$ cat config.mk
export PLATFORM = asap7
export DESIGN_NAME = sseg_scan_driver_flat
export DESIGN_NICKNAME = d
export VERILOG_FILES = /design/src/rtl/sseg_scan_driver_if.sv /design/src/rtl/sseg_scan_driver.sv /design/src/flat_wrapper.sv
export SDC_FILE = /design/constraint.sdc
export NUM_CORES = 1
export LEC_CHECK = 0
export ABC_AREA = 1
export BUFFER_PORTS_ARGS = -buffer_cell BUFx4_ASAP7_75t_R
export CAP_MARGIN = 20
export CORE_ASPECT_RATIO = 1.1
export CORE_UTILIZATION = 54
export CORNER = TC
export DETAILED_ROUTE_END_ITERATION = 10
export GPL_ROUTABILITY_DRIVEN = 0
export PLACE_DENSITY = 0.78
export SLEW_MARGIN = 20
export SYNTH_ARGS = -nofsm -noshare
export SYNTH_HDL_FRONTEND = slang
export SYNTH_SLANG_ARGS = --single-unit
$ cat constraint.sdc
# times in ps, capacitances in fF
create_clock -name M_CLOCK -period 380 [get_ports M_CLOCK]
set_clock_uncertainty 10 [all_clocks]
set_input_delay 38 -clock M_CLOCK [delete_from_list [all_inputs] [get_ports M_CLOCK]]
set_output_delay 38 -clock M_CLOCK [all_outputs]
set_load 2 [all_outputs]
$ cat src/rtl/sseg_scan_driver_if.sv
// Host-side bundle for the 4-digit seven-segment scan driver: display data in,
// multiplexed active-low digit/segment/colon drive and frame strobe out.
interface sseg_scan_driver_if;
  logic [15:0] value;
  logic        load;
  logic [3:0]  dp_in;
  logic [3:0]  blank;
  logic        col_en;
  logic [3:0]  IO_SSEGD;
  logic [7:0]  IO_SSEG;
  logic        IO_SSEG_COL;
  logic        frame_done;

  modport master (
    output value, load, dp_in, blank, col_en,
    input  IO_SSEGD, IO_SSEG, IO_SSEG_COL, frame_done
  );

  modport slave (
    input  value, load, dp_in, blank, col_en,
    output IO_SSEGD, IO_SSEG, IO_SSEG_COL, frame_done
  );
endinterface

$ cat src/rtl/sseg_scan_driver.sv
// Time-multiplexed 4-digit seven-segment driver with per-slot blanking guard,
// double-buffered display data (frame-atomic updates) and optional leading-zero suppression.
module sseg_scan_driver #(
  parameter int unsigned REFRESH_BITS = 16,
  parameter int unsigned BLANK_CYCLES = 64,
  parameter int unsigned LZS          = 0
) (
  input logic               M_CLOCK,
  input logic               M_RESET,
  sseg_scan_driver_if.slave bus
);

  typedef struct packed {
    logic [15:0] value;
    logic [3:0]  dp;
    logic [3:0]  blank;
    logic        col;
  } frame_t;

  localparam logic [REFRESH_BITS-1:0] PreMax   = '1;
  localparam logic [REFRESH_BITS-1:0] BlankThr = REFRESH_BITS'(BLANK_CYCLES);

  logic [REFRESH_BITS-1:0] prescaler_q;
  logic [1:0]              slot_q;
  frame_t                  shadow_q;
  frame_t                  disp_q;
  frame_t                  in_frame;

  logic [3:0] ssegd_q, ssegd_d;
  logic [7:0] sseg_q, sseg_d;
  logic       col_q;
  logic       frame_done_q;

  logic       pre_wrap;
  logic       frame_end;
  logic       guard;
  logic [3:0] digit;
  logic       zero_3, zero_32, zero_321;
  logic       lzs_hit;
  logic       suppressed;

  function automatic logic [6:0] seg_lut(input logic [3:0] d);
    logic [6:0] s;
    unique case (d)
      4'h0: s = 7'h40;
      4'h1: s = 7'h79;
      4'h2: s = 7'h24;
      4'h3: s = 7'h30;
      4'h4: s = 7'h19;
      4'h5: s = 7'h12;
      4'h6: s = 7'h02;
      4'h7: s = 7'h78;
      4'h8: s = 7'h00;
      4'h9: s = 7'h10;
      4'hA: s = 7'h08;
      4'hB: s = 7'h03;
      4'hC: s = 7'h46;
      4'hD: s = 7'h21;
      4'hE: s = 7'h06;
      default: s = 7'h0E;
    endcase
    return s;
  endfunction

  assign in_frame  = '{value: bus.value, dp: bus.dp_in, blank: bus.blank, col: bus.col_en};
  assign pre_wrap  = (prescaler_q == PreMax);
  assign frame_end = pre_wrap && (slot_q == 2'd3);
  assign guard     = (prescaler_q < BlankThr);
  assign digit     = disp_q.value[{slot_q, 2'b00} +: 4];

  // A digit is only a leading zero if every digit to its left is zero too.
  assign zero_3   = (disp_q.value[15:12] == 4'h0);
  assign zero_32  = zero_3 && (disp_q.value[11:8] == 4'h0);
  assign zero_321 = zero_32 && (disp_q.value[7:4] == 4'h0);

  always_comb begin
    lzs_hit = 1'b0;
    unique case (slot_q)
      2'd1:    lzs_hit = zero_321;
      2'd2:    lzs_hit = zero_32;
      2'd3:    lzs_hit = zero_3;
      default: lzs_hit = 1'b0;
    endcase
  end

  assign suppressed = disp_q.blank[slot_q] || ((LZS != 0) && lzs_hit);

  always_comb begin
    ssegd_d = 4'b1111;
    sseg_d  = 8'hFF;
    if (!guard && !suppressed) begin
      ssegd_d = ~(4'b0001 << slot_q);
      sseg_d  = {~disp_q.dp[slot_q], seg_lut(digit)};
    end
  end

  always_ff @(posedge M_CLOCK or posedge M_RESET) begin
    if (M_RESET) begin
      prescaler_q  <= '0;
      slot_q       <= 2'd0;
      shadow_q     <= '0;
      disp_q       <= '0;
      ssegd_q      <= 4'b1111;
      sseg_q       <= 8'hFF;
      col_q        <= 1'b1;
      frame_done_q <= 1'b0;
    end else begin
      prescaler_q <= prescaler_q + REFRESH_BITS'(1);
      if (pre_wrap) begin
        slot_q <= slot_q + 2'd1;
      end
      if (bus.load) begin
        shadow_q <= in_frame;
      end
      // A load landing on the boundary bypasses the shadow so it is not a frame late.
      if (frame_end) begin
        disp_q <= bus.load ? in_frame : shadow_q;
      end
      ssegd_q      <= ssegd_d;
      sseg_q       <= sseg_d;
      col_q        <= ~disp_q.col;
      frame_done_q <= frame_end;
    end
  end

  assign bus.IO_SSEGD    = ssegd_q;
  assign bus.IO_SSEG     = sseg_q;
  assign bus.IO_SSEG_COL = col_q;
  assign bus.frame_done  = frame_done_q;

endmodule

$ cat src/flat_wrapper.sv
// flat-port wrapper written by rule: the top's interface ports become plain ports
module sseg_scan_driver_flat 
#(
  parameter int unsigned REFRESH_BITS = 16,
  parameter int unsigned BLANK_CYCLES = 64,
  parameter int unsigned LZS          = 0
)
  (M_CLOCK, M_RESET, bus_value, bus_load, bus_dp_in, bus_blank, bus_col_en, bus_IO_SSEGD, bus_IO_SSEG, bus_IO_SSEG_COL, bus_frame_done);
  sseg_scan_driver_if bus_i ();
  input logic M_CLOCK;
  input logic M_RESET;
  input wire logic [$bits(bus_i.value)-1:0] bus_value;
  input wire logic [$bits(bus_i.load)-1:0] bus_load;
  input wire logic [$bits(bus_i.dp_in)-1:0] bus_dp_in;
  input wire logic [$bits(bus_i.blank)-1:0] bus_blank;
  input wire logic [$bits(bus_i.col_en)-1:0] bus_col_en;
  output wire logic [$bits(bus_i.IO_SSEGD)-1:0] bus_IO_SSEGD;
  output wire logic [$bits(bus_i.IO_SSEG)-1:0] bus_IO_SSEG;
  output wire logic [$bits(bus_i.IO_SSEG_COL)-1:0] bus_IO_SSEG_COL;
  output wire logic [$bits(bus_i.frame_done)-1:0] bus_frame_done;
  assign bus_i.value = bus_value;
  assign bus_i.load = bus_load;
  assign bus_i.dp_in = bus_dp_in;
  assign bus_i.blank = bus_blank;
  assign bus_i.col_en = bus_col_en;
  assign bus_IO_SSEGD = bus_i.IO_SSEGD;
  assign bus_IO_SSEG = bus_i.IO_SSEG;
  assign bus_IO_SSEG_COL = bus_i.IO_SSEG_COL;
  assign bus_frame_done = bus_i.frame_done;
  sseg_scan_driver #(.REFRESH_BITS(REFRESH_BITS), .BLANK_CYCLES(BLANK_CYCLES), .LZS(LZS)) u_core (.M_CLOCK(M_CLOCK), .M_RESET(M_RESET), .bus(bus_i));
endmodule
# Yosys cells after proc, flatten, opt, wreduce, memory -nomap -nowiden

Memory sizes are Yosys's and may differ from the RTL's.
Index checks and enable logic that the tools add are counted.

Output and inout port bits: 14
Flip-flop bits (word level): 82
Memories: 1
Input bits: 28
Word-level logic and storage cells: 37
Bits in read-only memories: 112

Order comparisons: 2
$add $sub $neg: 2
Reduce and logical (&&, ||, !) cells: 4
Muxes and demuxes: 7
Bitwise gates (word level): 3
Shift-type cells: 2
Eq/ne operators: 2

Memories:

| name            | words | bits a word | read ports | clocked after Yosys merged registers in | write ports | RTL line               | source |
|---|---|---|---|---|---|---|---|
| (no name shown) | 16    | 7           | 1          | 0                                       | 0           | sseg_scan_driver.sv:44 | `unique case (d)` |

Operators with widths:

| kind                                                 | count |
|---|---|
| 2-to-1 mux 25 bit                                    | 1 |
| adder 16 x 1 -> 16 bit (second input constant)       | 1 |
| == test 16 bit (second input constant)               | 1 |
| < comparator 16 x 7 -> 1 bit (second input constant) | 1 |
| indexed part select 16 x 5 -> 4 bit                  | 1 |
| 2-to-1 mux 8 bit                                     | 1 |
| binary-select mux 1 bit (select 2 bit)               | 2 |
| 2-to-1 mux 4 bit                                     | 1 |
| NOT 4 bit                                            | 1 |
| left shift 1 x 2 -> 4 bit (first input constant)     | 1 |
| < comparator 2 x 3 -> 1 bit (second input constant)  | 1 |
| adder 2 x 1 -> 2 bit (second input constant)         | 1 |
| == test 2 bit (second input constant)                | 1 |
| logical AND 1 bit                                    | 2 |
| logical NOT 1 bit                                    | 2 |
| 2-to-1 mux 1 bit                                     | 2 |
| NOT 1 bit                                            | 2 |

# Logic depth before layout (Yosys ltp)

Gate-level depths: netlist of the first run.

Depth after elaboration: 5
Depth in mapped cells: 10
Gate-level depth less buffers: 9

# Worst setup path after synthesis of the first run

No wires, ideal clock.

Kind: register -> register
Start: reg u_core.prescaler_q[0]
End: reg u_core.disp_q[3] (netlist bit)
Path slack: 69.9 ps
Cell stages (with the launch flop): 10
Library setup time: 21.2 ps
Data required time: 348.8 ps
Data arrival time: 278.8 ps
Buffers on the path: 1
Clock period less this slack: 310.1 ps
Cells stage by stage: DFFASRHQNx1 -> NOR2x2 -> NAND2x2 -> NOR2x2 -> NAND3x2 -> NOR2x2 -> NAND2x2 -> BUFx6f -> OAI21x1 -> NAND2x2

Longest elaborated chain between the ends: 2

Ends and longest elaborated chain:

| what                   | RTL line                | source |
|---|---|---|
| start, declared        | sseg_scan_driver.sv:23  | `logic [REFRESH_BITS-1:0] prescaler_q;` |
| start signal, assigned | sseg_scan_driver.sv:108 | `prescaler_q <= prescaler_q + REFRESH_BITS'(1);` |
| == test 16 bit         | sseg_scan_driver.sv:66  | `assign pre_wrap = (prescaler_q == PreMax);` |
| logical AND 1 bit      | sseg_scan_driver.sv:67  | `assign frame_end = pre_wrap && (slot_q == 2'd3);` |
| end signal, assigned   | sseg_scan_driver.sv:117 | `disp_q <= bus.load ? in_frame : shadow_q;` |
| end, declared          | sseg_scan_driver.sv:26  | `frame_t disp_q;` |

Every way passes these cells.
A chain may end at the register's enable or synchronous reset.

# Worst setup path in the final report of the first run

Start: reg u_core.slot_q[0]
End: reg u_core.sseg_q[3], in the netlist u_core.bus.IO_SSEG[3]

Longest elaborated chain between the ends: 5
Elaborated cells between the ends (all ways): 7
Those cells by class: shift (1); mux (3); reduce/logical (2); memory (1)

Ends and longest elaborated chain:

| what                                                             | RTL line                | source |
|---|---|---|
| start, declared                                                  | sseg_scan_driver.sv:24  | `logic [1:0] slot_q;` |
| start signal, assigned                                           | sseg_scan_driver.sv:110 | `slot_q <= slot_q + 2'd1;` |
| branches (longest 4 deep; another with memory read (16 x 7 bit)) | -                       |  |
| 2-to-1 mux 8 bit *                                               | sseg_scan_driver.sv:91  | `if (!guard && !suppressed) begin` |
| net u_core.sseg_d[3]                                             | sseg_scan_driver.sv:30  | `logic [7:0] sseg_q, sseg_d;` |
| end signal, assigned                                             | sseg_scan_driver.sv:120 | `sseg_q <= sseg_d;` |
| end, declared                                                    | sseg_scan_driver.sv:30  |  |

Mark *: on every way through the listed nets, which the timed path passes. The select of a mux whose other input is x is not followed.

==> results.md, run 1 <==
Setup path:
- Counting stages on the worst path, the most repeated cell is NAND2x1.
- The type of the setup path with the least slack is reg2reg.
- The endpoint of the worst-slack reg-to-reg timing path is u_core.bus.IO_SSEG[3].
- The signal on the critical path passes through INVx2 -> NOR2x1 -> AO22x1 -> NOR2x2 -> INVx1 -> AOI21x1 -> NAND2x1 -> NAND2x1.
- The worst path arrival time is 373 ps.
- The required arrival time at the worst endpoint is 415 ps.
- The cell type group with the largest total delay on the critical path is flip-flops.
- Together, buffers and inverters on the worst path number 2.
- The maximum cell stage delay along the critical path is a little over 90 ps.
- The maximum net fanout on the critical path is 7.
- The number of cells traversed by the worst register-to-register path is 8.
- For flop-to-flop paths, the worst setup slack is 42 ps.
- The slowest stage of the critical path is the DFFASRHQNx1 cell.
- The capturing element type of the critical path is a flop.
- Counting buffers and inverters, the worst setup path is 8 cells deep.
- The category of the worst setup path launch point is a flop.
- The launching element of the worst setup path is u_core.slot_q[0].
- The worst register-to-register path begins at u_core.slot_q[0].
- The termination of the worst setup path is u_core.bus.IO_SSEG[3].

Clock tree:
- The clock tree from TritonCTS is done.
- The clock slew seen by the registers of the worst setup and hold paths is 25 ps.
- The CTS root buffer is BUFx4.
- The number of buffers inserted by hold repair at cts is 25.
- The number of buffers created by CTS is 9.
- Buffers added to address setup during post-CTS repair amount to 0.
- In this run, post-CTS repair resized a total of 0 instances.
- The total clock sinks is between 80 and 90.
- No sink is reached through more buffers than the 2 on the longest clock path.
- The maximum level of the CTS H-tree is 3.
- The insertion delay to the later sink of the worst-skew pair is 63 ps.

Final layout:
- The layout has 557 filler cells.
- The total area of multi-input combinational cells is ~28 um^2.
- The register area is 31.1 um^2.
- The number of antenna diodes in the final layout is 0.
- The share of post-route cells with drive strength above 1 is 26.1%.
- The final design area excluding fillers is 76.2 um^2.
- The area growth from synthesis to layout is 20.8%.
- The final layout contains 582 nets.

STA:
- Measured against its own limit, the worst slew margin works out to 36.6%.
- The share of the cycle needed by the critical path after routing is between 80% and 90%.
- For the final routed database, the setup TNS stands at 0 ps.
- The number of setup violations in the final report is 0.
- The maximum clock frequency is slightly below 3 GHz.
- The worst path needs 338 ps of the cycle, external delays included.
- At the pin with the least slew margin, the transition time is 203 ps.
- Hold timing on the final database bottoms out at a slack of roughly 9 ps.
- The hold violation count in the final report is 0.
- Setup repair after global routing left no endpoint under its margin.
- The max-slew violation total from the final report is 0.

Global route:
- Global routing finished with a remaining overflow of 0.
- The M4 global-route usage is under 10%.
- The global-route usage over all layers is 8.07%.
- Global routing used about 17% of the available M2 tracks.
- Entering global routing, the biggest net connects 51 pins.
- In this run the most used layer during global routing was M2.
- The number of global-route vias before repair came to 3813.
- The first global-routing pass estimated 1.73 mm of wire.
- Global routing used between 15 and 20% of the available M3 tracks.

Routing:
- After detailed routing, the average wire length per cell comes to 1.54 um.
- Across all layers, the routed design uses 3771 vias.
- The first detailed-routing pass ran for 3 iterations.
- The violation count after the first detailed-routing iteration is 83.
- The count of antenna-violating nets left after detailed routing is 0.
- After detailed routing, the total wire length is slightly below 1 mm.
- In the routed layout, each cell is associated on average with a via count of 5.88.
- The post-detailed-route DRC marker count is 0.

Logic synthesis:
- A synthesized cell averages ~0.16 um^2.
- Summing every instance area after synthesis gives between 60 and 70 um^2.
- The number of different library cells in the post-synthesis netlist is 29.
- The most used flip-flop cell after synthesis is DFFASRHQNx1.
- For this run, the number of Yosys warnings is 1.
- The share of synthesized registers carrying an async set or reset is between 90% and 100%.
- The count of state elements after synthesis is 82.
- The gate count of the mapped netlist is 403.
- Sequential elements use 49.2% of the synthesized area.

Placed design:
- The count of buffers added on input and output ports is 41.
- The wire-length estimate of the detail-placed layout is 723 um.
- The post-place instance area is slightly above 70 um^2.

Power and ir drop:
- Dividing total power by cell area gives a power density of 5360 nW/um^2.
- The worst-case IR drop observed on VDD is 0.00340 V.
- The leakage dissipation is 58.7 nW.

Worst hold path:
- The worst hold path belongs to the class in2async.

Die:
- The region available for standard cell placement spans approximately 110 um^2.
- The chip width is 12.3 um.
- The overall die area is 164 um^2.
- Measured along the y axis, the die boundary spans 13.3 um.
- For this design the top-level I/O count stands at 42.
- The floorplan has 41 rows.
- Once the floorplan was initialized, standard cells occupied a little under three fifths of the core.

Status:
- The flow ran to the end, and the final reports show no timing, DRC or antenna violations.

Run:
- The number of max-capacitance violations reported is 0.
-- cell type report --
class                           count  area share [%]
Sequential cell                    82            40.8
Multi-Input combinational cell    245            36.4
Timing Repair Buffer               77            9.37
Tie cell                           82            4.70
Inverter                           57            3.37
Tap cell                           82            3.14
Clock buffer                       15            2.18
Clock inverter                      1           0.115
-- routing by layer --
layer	vias to the layer above	routed length [um]
M2	2081	343
M1	1483	-
M5	0	39
M3	175	529
M4	32	76
M7	-	0
M6	0	0
-- metrics by stage --
step	setup WS (ps)	std cells	power [mW]	util, %
after floorplan	69.9	484	0.238	-
after global placement	51.2	600	0.248	64.0
after detailed placement	44.6	600	0.248	64.0
after CTS	43.9	641	0.411	67.1
after global routing	29.6	641	0.421	67.1
final	41.5	641	0.408	67.1
-- cells in the final DEF, fill, tap and decap left out, drive strengths merged --
cell / netlist / layout
AND2: 8 / 8
AND3: 1 / 1
AND4: 2 / 2
AO21: 30 / 30
AO22: 4 / 4
AOI21: 11 / 11
AOI22: 1 / 1
BUF: 18 / 92
DFFASRHQN: 82 / 82
INV: 57 / 58
NAND2: 53 / 53
NAND3: 28 / 28
NOR2: 51 / 51
NOR3: 1 / 1
OA21: 4 / 4
OAI21: 36 / 36
OR3: 3 / 3
TIEHI: 1 / 82
XNOR2: 2 / 2
XOR2: 10 / 10
-- Yosys cell counts, types with 4 or more instances --
library cell | count | area [um^2]
AND2x2 | 8 | 0.700
AO21x1 | 30 | 2.62
NOR2x2 | 4 | 0.583
XOR2x2 | 10 | 1.60
BUFx2 | 9 | 0.656
NOR2x1 | 47 | 4.11
NAND2x2 | 19 | 2.77
NAND3x1 | 27 | 4.33
DFFASRHQNx1 | 82 | 31.1
OA21x2 | 4 | 0.408
BUFx6f | 4 | 0.583
AOI21x1 | 11 | 1.28
NAND2x1 | 34 | 2.97
INVx1 | 54 | 2.36
AO22x1 | 4 | 0.525
OAI21x1 | 36 | 4.20
-- cell families (layout without fill, tap and decap cells) --
kind of cell / after synthesis / in the layout / share of synthesized area (%)
DFF: 82 / 82 / 49.2
buffers and inverters: 75 / 150 / 6.77
and+or+nand+nor: 147 / 147 / 26.3
other: 1 / 82 / 0.0693
xor gates and xnor gates: 12 / 12 / 3.05
AOI/OAI and AO/OA: 86 / 86 / 14.6
-- registers in the layout, indices dropped and copies added, names as in the netlist --
name / count
u_core.slot_q: 2
u_core.bus.frame_done: 1
u_core.bus.IO_SSEG: 8
u_core.disp_q: 25
u_core.prescaler_q: 16
u_core.bus.IO_SSEGD: 4
u_core.bus.IO_SSEG_COL: 1
u_core.shadow_q: 25
-- power by group --
group / leakage (nW) / switching [mW] / internal (mW)
Clock: 2.10 / 0.0834 / 0.0778
Sequential: 15.1 / 0.00326 / 0.203
Combinational: 41.5 / 0.0240 / 0.0170
Total: 58.7 / 0.111 / 0.298
-- worst min-delay path by stage --
stage                                        end        startpoint
after floorplan           u_core.bus.IO_SSEG_COL  u_core.disp_q[0]
after global placement    u_core.bus.IO_SSEG_COL  u_core.disp_q[0]
after detailed placement  u_core.bus.IO_SSEG_COL  u_core.disp_q[0]
after CTS                     u_core.shadow_q[8]      bus_dp_in[3]
after global routing          u_core.shadow_q[8]      bus_dp_in[3]
final                      u_core.prescaler_q[4]           M_RESET
Note: power is estimated with default switching activity, not from simulation.
==> inputs of run 2 (changes only) <==
--- a/config.mk
+++ b/config.mk
@@ -6,12 +6,12 @@
 export NUM_CORES = 1
 export LEC_CHECK = 0
 export ABC_AREA = 1
-export BUFFER_PORTS_ARGS = -buffer_cell BUFx4_ASAP7_75t_R
 export CAP_MARGIN = 20
 export CORE_ASPECT_RATIO = 1.1
-export CORE_UTILIZATION = 54
+export CORE_UTILIZATION = 57
 export CORNER = TC
 export DETAILED_ROUTE_END_ITERATION = 10
+export DONT_BUFFER_PORTS = 1
 export GPL_ROUTABILITY_DRIVEN = 0
 export PLACE_DENSITY = 0.78
 export SLEW_MARGIN = 20
==> run 2 against run 1 <==
Effect of this change: die area fell by 4.5%; flip-flop and latch count did not move; wire length down 0.10%; via count is 1.6% higher; worst setup slack improved by 4.2 ps; final cell count did not move; sequential share of layout area up 0.70 points; register-to-register slack gained 4 ps; power is 1.4% lower; combinational power up 7.1%; non-clock buffer count up 3; worst hold slack got worse by 5.1 ps.
==> results.md, run 2 (synthesized netlist as in run 1, its figures left out) <==
Routing:
- The detail route stage leaves a number of antenna-violating nets equal to 0.
- The first detailed-routing pass ran for 3 iterations.
- The post-detailed-route DRC marker count is 0.
- The final routed wire length divided by cell count is about 1.5 um.
- After detailed routing, the number of vias per cell comes to 5.98.
- After detailed routing, the total wire length is 987 um.
- In the detailed route, the total length drawn on M4 is 69 um.
- The violation count after the first detailed-routing iteration is 67.
- Across all layers, the routed design uses around 3800 vias.
- The routed length on M2 is around 350 um.
- The M3 wire length is 533 um.

Die:
- The placeable core region is 108 um^2.
- The chip width is 12.0 um.
- For this configuration, the core starts out at a cell density of 58.5%.
- For this design the top-level I/O count stands at 42.
- The height of the chip is 13.0 um.
- The floorplan has 40 rows.
- The overall die area is about 160 um^2.

Final layout:
- 0 antenna diodes ended up in the layout.
- The area growth from synthesis to layout is 18.8%.
- The finished layout holds 641 standard cells, fillers aside.
- The library cells used most frequently in the layout, excluding fill and tap cells, are DFFASRHQNx1 (82), TIEHIx1 (82), BUFx2 (68).
- The net count of the finished layout is 585.
- At the end of the flow the core is filled with cells to between 60 and 70%.
- The post-route netlist has between 20% and 30% of its cells at a drive strength greater than 1.
- The largest registers in the layout are u_core.disp_q (25), u_core.shadow_q (25), u_core.prescaler_q (16).

Global route:
- The number of global-route vias before repair is 3713.
- The global-route congestion overflow total is 0.
- Global routing used 8.22% of the available tracks.
- The global-route wire length before repair is 1.68 mm.
- The maximum number of pins on one net before global-route repair is 66.

Clock tree:
- The CTS root buffer is BUFx4.
- In this run the number of H-tree levels came out at 3.
- The total clock sinks is 82.
- TritonCTS built the clock tree.
- After clock tree synthesis, the setup repair step added 0 buffers.
- The number of cells upsized or downsized after cts is 0.
- The number of buffers inserted by hold repair at cts is 61.
- TritonCTS created 9 clock buffers.
- The longest clock path from root to sink contains 2 buffers.
- At the later pin of the worst-skew pair, clock insertion delay measures about 65 ps.
- The clock slew seen by the registers of the worst setup and hold paths is 26 ps.

STA:
- The hold violation count in the final report came to 0.
- Setup repair after global routing left no endpoint under its margin.
- The relative max-transition margin is around 27%.
- The maximum clock frequency is 2.99 GHz.
- The minimum period implied by the final worst setup slack is 334 ps.
- The max-slew violation total from the final report is 0.
- Setup violations remaining at the end of the flow were counted as 0.
- The final critical path takes up 88.0% of the cycle.
- Summed over all failing endpoints, the final setup total negative slack is 0 ps.
- The transition time at the pin with the least slew margin is 232 ps.

Power and ir drop:
- The leakage dissipation is between 50 and 60 nW.
- Dividing total power by cell area gives a power density of 5370 nW/um^2.
- Across the VDD grid, the largest voltage drop is 0.00204 V.

Setup path:
- The worst setup path is launched from a flop.
- Data on the critical path is required at its endpoint by 416 ps.
- The maximum net fanout on the critical path is 7.
- The worst path arrival time is about 370 ps.
- The type of the setup path with the least slack is reg2reg.
- The capturing element type of the critical path is a flop.

Placed design:
- The count of buffers from port buffering is 0.
- The number of instances in the placed design is ~560.
- Detailed placement ended at an HPWL of 690 um.

Status:
- The run finished with clean final reports.

Run:
- The number of max-capacitance violations reported is 0.

Worst hold path:
- The min-delay analysis places its worst path in the category in2reg.
-- run 2: layer usage --
metal  track usage, %  share of wire (%)
M2               17.6                 36
M3               17.4                 54
M4               1.93                7.0
M5               3.32                3.2
M6                  0                  0
M7                  0                  0
-- run 2: power breakdown --
part	internal (mW)	switching, mW
sequential	0.203	0.00323
combinational	0.0185	0.0253
clock	0.0609	0.0918
total	0.282	0.120
-- run 2: area by class of cell --
cell class,instances,area (um^2)
inverter,57,2.58
multi-input combinational,245,27.7
tie,82,3.59
tap,80,2.33
sequential,82,31.1
fill,561,32.9
clock inverter,5,0.467
timing repair buffer,80,6.07
clock buffer,10,1.12
-- run 2: metrics by stage --
step	setup WS (ps)	total power [mW]	hold WS (ps)	instance area [um^2]
final	45.8	0.403	3.85	75.0
after global routing	31.7	0.416	0.106	75.0
after CTS	49.7	0.403	1.67	74.4
after detailed placement	51.4	0.237	36.2	68.4
after global placement	60.5	0.237	35.7	68.4
after floorplan	69.9	0.238	34.5	66.7
-- run 2: worst paths after layout --
| kind | from | to | slack (ps) | cells past startpoint |
|---|---|---|---|---|
| max in group asynchronous | M_RESET | u_core.bus.IO_SSEG[3] | 228 | 3 |
| min in group asynchronous | M_RESET | u_core.prescaler_q[2] | 13 | 3 |
| min | bus_dp_in[1] | u_core.shadow_q[6] | 4 | 3 |
| max reg2reg | u_core.slot_q[0] | u_core.bus.IO_SSEG[3] | 46 | 8 |
| min reg2reg | u_core.disp_q[0] | u_core.bus.IO_SSEG_COL | 36 | 0 |
| max | u_core.slot_q[0] | u_core.bus.IO_SSEG[3] | 46 | 8 |
-- run 2: worst max-delay path, cell delays in order (launching register included) --
cell and delay [ps]:
DFFASRHQNx1 87, INVx2 37, NOR2x1 34, AO22x1 42
NOR2x2 25, INVx1 28, AOI21x1 26, NAND2x1 13
NAND2x1 12
